[src/rtl/mem_ctrl_burst_if.sv]
// Requester/RAM-side bundle for mem_ctrl_burst: icache line fills, LSB loads/stores, byte RAM port.
interface mem_ctrl_burst_if #(
    parameter int ADDR_WIDTH = 32,
    parameter int LINE_WORDS = 4
);
    logic                      icache_req;
    logic [ADDR_WIDTH-1:0]     icache_addr;
    logic                      icache_done;
    logic [32*LINE_WORDS-1:0]  icache_line;
    logic                      lsb_req;
    logic                      lsb_we;
    logic [1:0]                lsb_size;
    logic                      lsb_signed;
    logic [ADDR_WIDTH-1:0]     lsb_addr;
    logic [31:0]               lsb_wdata;
    logic                      lsb_done;
    logic [31:0]               lsb_rdata;
    logic                      uart_full;
    logic [7:0]                mem_din;
    logic [7:0]                mem_dout;
    logic [ADDR_WIDTH-1:0]     mem_a;
    logic                      mem_wr;

    modport slave (
        input  icache_req, icache_addr, lsb_req, lsb_we, lsb_size, lsb_signed,
               lsb_addr, lsb_wdata, uart_full, mem_din,
        output icache_done, icache_line, lsb_done, lsb_rdata, mem_dout, mem_a, mem_wr
    );

    modport master (
        output icache_req, icache_addr, lsb_req, lsb_we, lsb_size, lsb_signed,
               lsb_addr, lsb_wdata, uart_full, mem_din,
        input  icache_done, icache_line, lsb_done, lsb_rdata, mem_dout, mem_a, mem_wr
    );
endinterface

[src/rtl/mem_ctrl_burst.sv]
// Byte-serial RAM controller arbitrating LSB loads/stores over ICache line fills.
// Optional abort-on-flush for fetches/loads is enabled by defining MEMCTRL_FLUSH_EN.
module mem_ctrl_burst #(
    parameter int                    ADDR_WIDTH   = 32,
    parameter int                    LINE_WORDS   = 4,
    parameter logic [ADDR_WIDTH-1:0] IO_ADDR_BASE = ADDR_WIDTH'(32'h30000)
) (
    input  logic             clk,
    input  logic             rst,
    input  logic             i_rdy,
`ifdef MEMCTRL_FLUSH_EN
    input  logic             i_flush,
`endif
    mem_ctrl_burst_if.slave  bus
);
    localparam int FETCH_BYTES = 4 * LINE_WORDS;
    localparam int CW          = $clog2(FETCH_BYTES + 1);
    localparam int LW          = 32 * LINE_WORDS;

    typedef enum logic [2:0] {S_IDLE, S_FETCH, S_LOAD, S_STORE, S_DONE, S_GAP} state_t;

    state_t                r_state, w_state_nxt;
    logic [CW-1:0]         r_cnt, w_cnt_nxt;
    logic [CW-1:0]         r_n, w_n_nxt;
    logic [ADDR_WIDTH-1:0] r_mem_a, w_mem_a_nxt;
    logic [7:0]            r_mem_dout, w_mem_dout_nxt;
    logic                  r_mem_wr, w_mem_wr_nxt;
    logic [31:0]           r_ldbuf, w_ldbuf_nxt;
    logic [LW-1:0]         r_line, w_line_nxt;
    logic [31:0]           r_rdata, w_rdata_nxt;
    logic                  r_icache_done, w_icache_done_nxt;
    logic                  r_lsb_done, w_lsb_done_nxt;
    logic                  w_flush;
    logic                  w_stall;

    function automatic logic [CW-1:0] size_bytes(input logic [1:0] size);
        case (size)
            2'd0:    return CW'(1);
            2'd1:    return CW'(2);
            default: return CW'(4);
        endcase
    endfunction

    function automatic logic [31:0] load_ext(input logic [31:0] b, input logic [CW-1:0] n,
                                             input logic sgn);
        if (n == CW'(1))      return {{24{sgn & b[7]}}, b[7:0]};
        else if (n == CW'(2)) return {{16{sgn & b[15]}}, b[15:0]};
        else                  return b;
    endfunction

`ifdef MEMCTRL_FLUSH_EN
    assign w_flush = i_flush;
`else
    assign w_flush = 1'b0;
`endif

    // An IO byte waits on a full UART without advancing; ordinary RAM stores never stall.
    assign w_stall = (r_state == S_STORE) && (r_mem_a >= IO_ADDR_BASE) && bus.uart_full;

    always_comb begin
        w_state_nxt       = r_state;
        w_cnt_nxt         = r_cnt;
        w_n_nxt           = r_n;
        w_mem_a_nxt       = r_mem_a;
        w_mem_dout_nxt    = r_mem_dout;
        w_mem_wr_nxt      = r_mem_wr;
        w_ldbuf_nxt       = r_ldbuf;
        w_line_nxt        = r_line;
        w_rdata_nxt       = r_rdata;
        w_icache_done_nxt = 1'b0;
        w_lsb_done_nxt    = 1'b0;
        unique case (r_state)
            S_IDLE: begin
                if (!w_flush) begin
                    if (bus.lsb_req) begin
                        w_cnt_nxt   = '0;
                        w_n_nxt     = size_bytes(bus.lsb_size);
                        w_mem_a_nxt = bus.lsb_addr;
                        if (bus.lsb_we) begin
                            w_state_nxt    = S_STORE;
                            w_mem_wr_nxt   = 1'b1;
                            w_mem_dout_nxt = bus.lsb_wdata[7:0];
                        end else begin
                            w_state_nxt = S_LOAD;
                        end
                    end else if (bus.icache_req) begin
                        w_state_nxt = S_FETCH;
                        w_cnt_nxt   = '0;
                        w_n_nxt     = CW'(FETCH_BYTES);
                        w_mem_a_nxt = bus.icache_addr;
                    end
                end
            end
            S_FETCH, S_LOAD: begin
                // Byte cnt-1 was addressed last cycle and is on mem_din now.
                for (int b = 0; b < FETCH_BYTES; b++) begin
                    if (r_state == S_FETCH && r_cnt == CW'(b + 1))
                        w_line_nxt[8*b +: 8] = bus.mem_din;
                end
                for (int b = 0; b < 4; b++) begin
                    if (r_state == S_LOAD && r_cnt == CW'(b + 1))
                        w_ldbuf_nxt[8*b +: 8] = bus.mem_din;
                end
                if (r_cnt == r_n) begin
                    w_state_nxt = S_DONE;
                    if (r_state == S_FETCH) begin
                        w_icache_done_nxt = 1'b1;
                    end else begin
                        w_lsb_done_nxt = 1'b1;
                        w_rdata_nxt    = load_ext(w_ldbuf_nxt, r_n, bus.lsb_signed);
                    end
                end else if (r_cnt == r_n - CW'(1)) begin
                    w_mem_a_nxt = '0;
                    w_cnt_nxt   = r_cnt + CW'(1);
                end else begin
                    w_mem_a_nxt = r_mem_a + ADDR_WIDTH'(1);
                    w_cnt_nxt   = r_cnt + CW'(1);
                end
                if (w_flush) begin
                    w_state_nxt       = S_IDLE;
                    w_mem_a_nxt       = '0;
                    w_mem_wr_nxt      = 1'b0;
                    w_icache_done_nxt = 1'b0;
                    w_lsb_done_nxt    = 1'b0;
                end
            end
            S_STORE: begin
                if (!w_stall) begin
                    if (r_cnt == r_n - CW'(1)) begin
                        w_state_nxt    = S_DONE;
                        w_lsb_done_nxt = 1'b1;
                        w_mem_wr_nxt   = 1'b0;
                        w_mem_a_nxt    = '0;
                    end else begin
                        w_cnt_nxt      = r_cnt + CW'(1);
                        w_mem_a_nxt    = r_mem_a + ADDR_WIDTH'(1);
                        w_mem_dout_nxt = 8'(bus.lsb_wdata >> {r_cnt[1:0] + 2'd1, 3'b000});
                    end
                end
            end
            S_DONE: begin
                w_state_nxt  = S_GAP;
                w_mem_wr_nxt = 1'b0;
                w_mem_a_nxt  = '0;
            end
            S_GAP: begin
                w_state_nxt = S_IDLE;
            end
            default: begin
                w_state_nxt = S_IDLE;
            end
        endcase
    end

    always_ff @(posedge clk or negedge rst) begin
        if (!rst) begin
            r_state       <= S_IDLE;
            r_cnt         <= '0;
            r_n           <= '0;
            r_mem_a       <= '0;
            r_mem_dout    <= '0;
            r_mem_wr      <= 1'b0;
            r_ldbuf       <= '0;
            r_line        <= '0;
            r_rdata       <= '0;
            r_icache_done <= 1'b0;
            r_lsb_done    <= 1'b0;
        end else if (i_rdy) begin
            r_state       <= w_state_nxt;
            r_cnt         <= w_cnt_nxt;
            r_n           <= w_n_nxt;
            r_mem_a       <= w_mem_a_nxt;
            r_mem_dout    <= w_mem_dout_nxt;
            r_mem_wr      <= w_mem_wr_nxt;
            r_ldbuf       <= w_ldbuf_nxt;
            r_line        <= w_line_nxt;
            r_rdata       <= w_rdata_nxt;
            r_icache_done <= w_icache_done_nxt;
            r_lsb_done    <= w_lsb_done_nxt;
        end
    end

    assign bus.mem_a       = r_mem_a;
    assign bus.mem_dout    = r_mem_dout;
    assign bus.mem_wr      = r_mem_wr & ~w_stall;
    assign bus.icache_done = r_icache_done;
    assign bus.icache_line = r_line;
    assign bus.lsb_done    = r_lsb_done;
    assign bus.lsb_rdata   = r_rdata;
endmodule
[src/flat_wrapper.sv]
// flat-port wrapper written by rule: the top's interface ports become plain ports
module mem_ctrl_burst_flat 
#(
    parameter int                    ADDR_WIDTH   = 32,
    parameter int                    LINE_WORDS   = 4,
    parameter logic [ADDR_WIDTH-1:0] IO_ADDR_BASE = ADDR_WIDTH'(32'h30000)
)
  (clk, rst, i_rdy, bus_icache_req, bus_icache_addr, bus_lsb_req, bus_lsb_we, bus_lsb_size, bus_lsb_signed, bus_lsb_addr, bus_lsb_wdata, bus_uart_full, bus_mem_din, bus_icache_done, bus_icache_line, bus_lsb_done, bus_lsb_rdata, bus_mem_dout, bus_mem_a, bus_mem_wr);
  mem_ctrl_burst_if #(.ADDR_WIDTH(ADDR_WIDTH), .LINE_WORDS(LINE_WORDS)) bus_i ();
  input  logic clk;
  input  logic rst;
  input  logic i_rdy;
  input wire logic [$bits(bus_i.icache_req)-1:0] bus_icache_req;
  input wire logic [$bits(bus_i.icache_addr)-1:0] bus_icache_addr;
  input wire logic [$bits(bus_i.lsb_req)-1:0] bus_lsb_req;
  input wire logic [$bits(bus_i.lsb_we)-1:0] bus_lsb_we;
  input wire logic [$bits(bus_i.lsb_size)-1:0] bus_lsb_size;
  input wire logic [$bits(bus_i.lsb_signed)-1:0] bus_lsb_signed;
  input wire logic [$bits(bus_i.lsb_addr)-1:0] bus_lsb_addr;
  input wire logic [$bits(bus_i.lsb_wdata)-1:0] bus_lsb_wdata;
  input wire logic [$bits(bus_i.uart_full)-1:0] bus_uart_full;
  input wire logic [$bits(bus_i.mem_din)-1:0] bus_mem_din;
  output wire logic [$bits(bus_i.icache_done)-1:0] bus_icache_done;
  output wire logic [$bits(bus_i.icache_line)-1:0] bus_icache_line;
  output wire logic [$bits(bus_i.lsb_done)-1:0] bus_lsb_done;
  output wire logic [$bits(bus_i.lsb_rdata)-1:0] bus_lsb_rdata;
  output wire logic [$bits(bus_i.mem_dout)-1:0] bus_mem_dout;
  output wire logic [$bits(bus_i.mem_a)-1:0] bus_mem_a;
  output wire logic [$bits(bus_i.mem_wr)-1:0] bus_mem_wr;
  assign bus_i.icache_req = bus_icache_req;
  assign bus_i.icache_addr = bus_icache_addr;
  assign bus_i.lsb_req = bus_lsb_req;
  assign bus_i.lsb_we = bus_lsb_we;
  assign bus_i.lsb_size = bus_lsb_size;
  assign bus_i.lsb_signed = bus_lsb_signed;
  assign bus_i.lsb_addr = bus_lsb_addr;
  assign bus_i.lsb_wdata = bus_lsb_wdata;
  assign bus_i.uart_full = bus_uart_full;
  assign bus_i.mem_din = bus_mem_din;
  assign bus_icache_done = bus_i.icache_done;
  assign bus_icache_line = bus_i.icache_line;
  assign bus_lsb_done = bus_i.lsb_done;
  assign bus_lsb_rdata = bus_i.lsb_rdata;
  assign bus_mem_dout = bus_i.mem_dout;
  assign bus_mem_a = bus_i.mem_a;
  assign bus_mem_wr = bus_i.mem_wr;
  mem_ctrl_burst #(.ADDR_WIDTH(ADDR_WIDTH), .LINE_WORDS(LINE_WORDS), .IO_ADDR_BASE(IO_ADDR_BASE)) u_core (.clk(clk), .rst(rst), .i_rdy(i_rdy), .bus(bus_i));
endmodule
[config.mk]
export PLATFORM = asap7
export DESIGN_NAME = mem_ctrl_burst_flat
export DESIGN_NICKNAME = d
export VERILOG_FILES = /design/src/rtl/mem_ctrl_burst_if.sv /design/src/rtl/mem_ctrl_burst.sv /design/src/flat_wrapper.sv
export SDC_FILE = /design/constraint.sdc
export NUM_CORES = 1
export LEC_CHECK = 0
export ABC_CLOCK_PERIOD_IN_PS = 766
export BUFFER_PORTS_ARGS = -buffer_cell BUFx2_ASAP7_75t_R
export CELL_PAD_IN_SITES_DETAIL_PLACEMENT = 0
export CELL_PAD_IN_SITES_GLOBAL_PLACEMENT = 1
export CORE_MARGIN = 1
export CORE_UTILIZATION = 36
export CORNER = WC
export CTS_BUF_LIST = BUFx8_ASAP7_75t_R
export CTS_CLUSTER_DIAMETER = 30
export DETAILED_ROUTE_END_ITERATION = 8
export PLACE_DENSITY = 0.78
export SETUP_SLACK_MARGIN = 50.0
export SYNTH_ARGS = -nofsm -noshare
export SYNTH_HDL_FRONTEND = slang
export SYNTH_SLANG_ARGS = --single-unit
[constraint.sdc]
# times in ps, capacitances in fF
create_clock -name clk -period 766 [get_ports clk]
set_input_delay 38.3 -clock clk [delete_from_list [all_inputs] [get_ports clk]]
set_output_delay 38.3 -clock clk [all_outputs]
set_load 1 [all_outputs]
# Yosys cells after proc, flatten, opt, wreduce, memory -nomap -nowiden
# Index checks and enable logic that the tools add are counted.
# classes
magnitude_cmp,1
add_sub_neg,4
n_eq_ne,33
muxes,48
n_shift,1
bitwise,5
multipliers,0
div,0
reduce_logical,54
# ops
cell,count
$mux W32,7
$pmux W32 S4,1
$mux W8,10
$reduce_and A3 Y1,17
$eq A5 B4 Y1 const B,8
$mux W5,7
$add A32 B1 Y32 const B,1
$ge A32 B18 Y1 const B,1
$shr A32 B5 Y8,1
$logic_and A1 B1 Y1,22
$eq A5 B3 Y1 const B,4
$reduce_and A6 Y1,3
$pmux W8 S2,1
$eq A5 B2 Y1 const B,3
$mux W3,5
$pmux W5 S3,1
$mux W1,12
$ne A2 B2 Y1 const B,6
$pmux W3 S4,1
$eq A5 B1 Y1 const B,2
$eq A5 B5 Y1,2
$reduce_and A5 Y1,2
$eq A3 B2 Y1 const B,2
$pmux W3 S2,1
21 further kinds,26
# word_totals
input_bits,114
mem_bits_rw,0
register_bits,248
latchBits,0
memories,0
word_cells,172
romBits,0

# Longest topological paths before layout
# logic_depth
word_depth,7
mapped_depth,9
ltp_nobuf,6

# Worst setup path after synthesis
# Ideal clock, no wire load.
# synth_timing
kind,flip-flop to flip-flop
from,"register u_core.r_mem_a[25], in the netlist u_core.bus.mem_a[25]"
to,"register u_core.r_mem_a[26], in the netlist u_core.bus.mem_a[26]"
period_less_slack_ps,529.6
setup_ps,39.0
t_arrival_ps,490.6
required_time_ps,727.0
path_slack_ps,236.4
path_stages_with_launch,10
path_cell_list,DFFASRHQNx1 > OA211x2 > AND5x1 > AO21x1 > BUFx2 > AND3x1 > BUFx3 > BUFx2 > NAND2x1 > AOI22x1
# synth_via
elab_chain_len,5
# synth_lines
item,line,source
from (decl),mem_ctrl_burst.sv:25,"logic [ADDR_WIDTH-1:0] r_mem_a, w_mem_a_nxt;"
from (signal assigned),mem_ctrl_burst.sv:172,r_mem_a <= w_mem_a_nxt;
$ge A32 B18 Y1,mem_ctrl_burst.sv:58,assign w_stall = (r_state == S_STORE) && (r_mem_a >= IO_ADDR_BASE) && bus.uart_full;
$logic_and A1 B1 Y1 (2 in a row),mem_ctrl_burst.sv:58,
$ne A2 B2 Y1 (no line),--,
$reduce_and A5 Y1 (no line),--,
# Parallel ways exist; a longest one is shown, timed or not. The select of a mux whose other input is x is not followed.
# A chain may end at the register's enable or synchronous reset.

# Final worst setup path
# layout_timing
from,register u_core.r_n[4]
to,"register u_core.r_mem_a[20], in the netlist u_core.bus.mem_a[20]"
# layout_via
elab_chain_len,5
# layout_lines
item,line,source
from (decl),mem_ctrl_burst.sv:24,"logic [CW-1:0] r_n, w_n_nxt;"
from (signal assigned),mem_ctrl_burst.sv:171,r_n <= w_n_nxt;
$sub A5 B1 Y5,"mem_ctrl_burst.sv:112, mem_ctrl_burst.sv:129",
$eq A5 B5 Y1,"mem_ctrl_burst.sv:112, mem_ctrl_burst.sv:129",
$mux W32,"mem_ctrl_burst.sv:112, mem_ctrl_burst.sv:129",
$mux W32 (on tied branches),"mem_ctrl_burst.sv:128, mem_ctrl_burst.sv:104",
$pmux W32 S4,mem_ctrl_burst.sv:72,unique case (r_state)
# Parallel ways exist; a longest one is shown, timed or not. The select of a mux whose other input is x is not followed.

==> results_dict.tcl <==
set metrics [dict create \
    outcome "finished, final reports clean" \
    ir_worst_vdd_mv 1.921 \
    p_int_w 0.0007201 \
    die_h_um 25.70 \
    synth_top_area_share_pct 46.30 \
    critPathMaxFanout 15 \
    final_max_slew_viol_count 0 \
    end_kind "flip-flop" \
    grtUsageTotal_pct 9.470 \
    cts-root-buf "BUFx8" \
    synth_cells 1494 \
    synth_area_um2 202.2 \
    p_sw_share_pct 35.07 \
    final-seq-area_um2 93.63 \
    crit_path_cell_trace "XNOR2x2 -> AND5x1 -> NAND2x1 -> NAND3x1 -> BUFx3 -> AO21x1 -> OA21x2" \
    p_per_area_nw_per_um2 4573 \
    fmax_ghz 1.543 \
    ys_seq_area_share_pct 46.30 \
    final-setup-viol-count 0 \
    drc_errors 0 \
    preCtsSetupSlack_ps 124.0 \
    antenna_left 0 \
    htreeDepth 2 \
    routedWlPerCell_um 2.405 \
    start_util_pct 36.40 \
    ys_warn_count 1 \
    path_class "flip-flop to flip-flop" \
    grt_pass1_vias 14230 \
    fp.dieW_um 25.70 \
    cts_tree "done" \
    overflow 0 \
    drt_iter0_drc 367 \
    drive_gt1_share_pct 29.80 \
    clockBufferDepth 3 \
    drt-total-wl_um 5293 \
    syn_to_final_growth_pct 20.38 \
    cts.clk_slew.worst_paths_ps 21 \
    rows 87 \
    critical_path_arrival_ps 734 \
    io_buffers 316 \
    tightest_slew_ps 278.8 \
    grt_pass1_wl_um 8039 \
    grt_max_degree 78 \
    synth-main-ff-cell "DFFASRHQNx1" \
    fin_crit_ps 647.9 \
    syn_area_per_cell_um2 0.1353 \
    worst_hold_slack_ps 6.756 \
    dr.pass1.iters 4 \
    fill_cells 2853 \
    die_area_um2 660.5 \
    clockPowerShare_pct 23.6 \
    post_drt_via_cell_ratio 7.125 \
    clk_latency_ps 117 \
    cp_slowest_cell "NAND3x1" \
    hpwl_um 3755 \
    rsz0062_at_grt "false" \
    slew-limit-headroom_pct 12.87 \
    comb_power_share_pct 39.7 \
    vias 15680 \
    finalWorstSetupSlack_ps 118.1 \
    sequentialPowerShare_pct 36.7 \
    cap_viol_max_count 0 \
    p_leak_nw 2533 \
    finalHoldViolCount 0 \
    async_flop_share_pct 100.0 \
    diodes 0 \
    synth_cell_types 38 \
    multi_input_area_um2 89.39 \
    gp_congestion 0.5870 \
    skew_ps 7.575 \
    hp-class "input pin to flip-flop" \
    placed_cells_incl_taps 2131 \
    nets 2122 \
    startpoint_type "flip-flop" \
    io_pins 317 \
    period_share_pct 84.59 \
    numCtsBuffers 34 \
    yosys-top-cells-area "DFFASRHQNx1, AO21x1, NOR2x1, INVx1, NAND2x1" \
    power.switching_w 0.0003904 \
    core-area_um2 555.6 \
    numClockSinks 247 \
    postCtsSetupRepairBufs 0 \
    tns_ps 0 \
    critPathRequiredTime_ps 853 \
    stdcell_count 2201 \
    synth_seq_cells 247 \
    worst_path_largest_cell_delay_ps 126 \
    synth_largest_area_cell "DFFASRHQNx1" \
]
-- Yosys cell counts, types with 2 or more instances --
library cell,n
AND2x2,73
AO31x2,8
OA211x2,30
AOI22x1,30
OAI22x1,3
AO211x2,2
AND4x1,15
AND3x1,42
INVx1,236
OR4x2,5
NAND3x1,5
NOR2x1,139
OA31x2,2
AOI21x1,25
OR3x1,29
NAND2x1,94
AO221x1,3
OR5x1,9
OAI21x1,19
AO22x1,27
OA21x2,61
OR4x1,17
DFFASRHQNx1,247
AO32x1,15
BUFx3,3
OR2x2,6
OA22x2,6
BUFx2,112
XOR2x2,2
AND5x1,12
AO21x1,202
BUFx6f,2
XNOR2x2,8
-- power groups by stage --
stage | clock (W) | sequential [W] | combinational [W]
after floorplan | 0 | 0.000399 | 0.000349
final | 0.000263 | 0.000409 | 0.000442
after global routing | 0.000279 | 0.000413 | 0.000466
after global placement | 0 | 0.000413 | 0.000436
after detailed placement | 0 | 0.000414 | 0.000440
after CTS | 0.000267 | 0.000408 | 0.000443
-- layout make-up --
type	count	share of cell area, %
multi-input cells	892	36.72
clock buffers	44	3.163
well taps	174	2.084
inverters	236	4.247
repair buffers	350	10.64
clock inverters	11	0.2396
tie cells	247	4.438
flip-flops and latches	247	38.47
-- critical path, delay by kind of cell, from the launching register on --
kind,cells,cell delay [ps]
simple gates,3,258
flops,1,123
buf+inv,1,99
compound gates,2,70
xor+xnor,1,63
-- state kept, by name, summed over array words and instances, names as in the netlist, 3 cells and up --
signal                  flops
u_core.bus.mem_a           32
u_core.r_n                  4
u_core.r_cnt                5
u_core.bus.icache_line    128
u_core.bus.mem_dout         8
u_core.r_state              3
u_core.r_ldbuf             32
u_core.bus.lsb_rdata       32
-- metal layers --
layer	part of all wire [%]	vias to the layer above	track usage (%)	routed length, µm
M1	-	5720	-	-
M2	38	8606	22.40	2021
M3	46	1135	18.10	2439
M4	12	220	3.671	629
M5	3.8	2	2.442	201
M6	0	0	0	0
M7	0	-	0	0
-- per-stage QoR --
step / total power (W) / area [µm²] / utilization, %
after global placement: 0.0008493 / 233.9 / 42.11
after floorplan: 0.0007482 / 213.0 / -
after detailed placement: 0.0008534 / 233.9 / 42.11
after CTS: 0.001119 / 243.4 / 43.81
final: 0.001113 / 243.4 / 43.81
after global routing: 0.001158 / 243.4 / 43.81
-- cell families (layout without fill, tap and decap cells) --
family          Yosys count  in the layout  synth area share (%)
flops                   247            247                 46.30
compound gates          434            434                 23.19
simple gates            448            448                 20.22
other cells               1            247               0.02163
xor+xnor                 10             10                0.7931
buf+inv                 354            641                 9.474
-- layout by cell type (no fill, tap or decap), drive strengths merged, types with 42 or more instances in the layout --
master     instances
AND3              42
INV              247
NAND2             94
NOR2             139
AND2              73
DFFASRHQN        247
OA21              61
BUF              394
TIEHI            247
AO21             202
-- final timing paths --
path | end | slack (ps) | depth (start not counted) | start
max in group asynchronous | u_core.bus.mem_a[7]$_DFFE_PN0P_ | 642 | 4 | rst
min | u_core.r_n[1]$_DFFE_PN0P_ | 7 | 4 | bus_lsb_size[0]
max | u_core.bus.mem_a[20]$_DFFE_PN0P_ | 118 | 7 | u_core.r_n[4]$_DFFE_PN0P_
min in group asynchronous | u_core.bus.lsb_rdata[0]$_DFFE_PN0P_ | 11 | 4 | rst
max reg2reg | u_core.bus.mem_a[20]$_DFFE_PN0P_ | 118 | 7 | u_core.r_n[4]$_DFFE_PN0P_
min reg2reg | u_core.bus.lsb_rdata[6]$_DFFE_PN0P_ | 83 | 1 | u_core.bus.lsb_rdata[6]$_DFFE_PN0P_
-- what timing repair did --
| action | in CTS | in global routing |
|---|---|---|
| endpoints found under the setup margin | 0 | 0 |
| hold buffers | 15 | 0 |
| hold endpoints to repair | 64 | 0 |
Note: power is estimated with default switching activity, not from simulation.
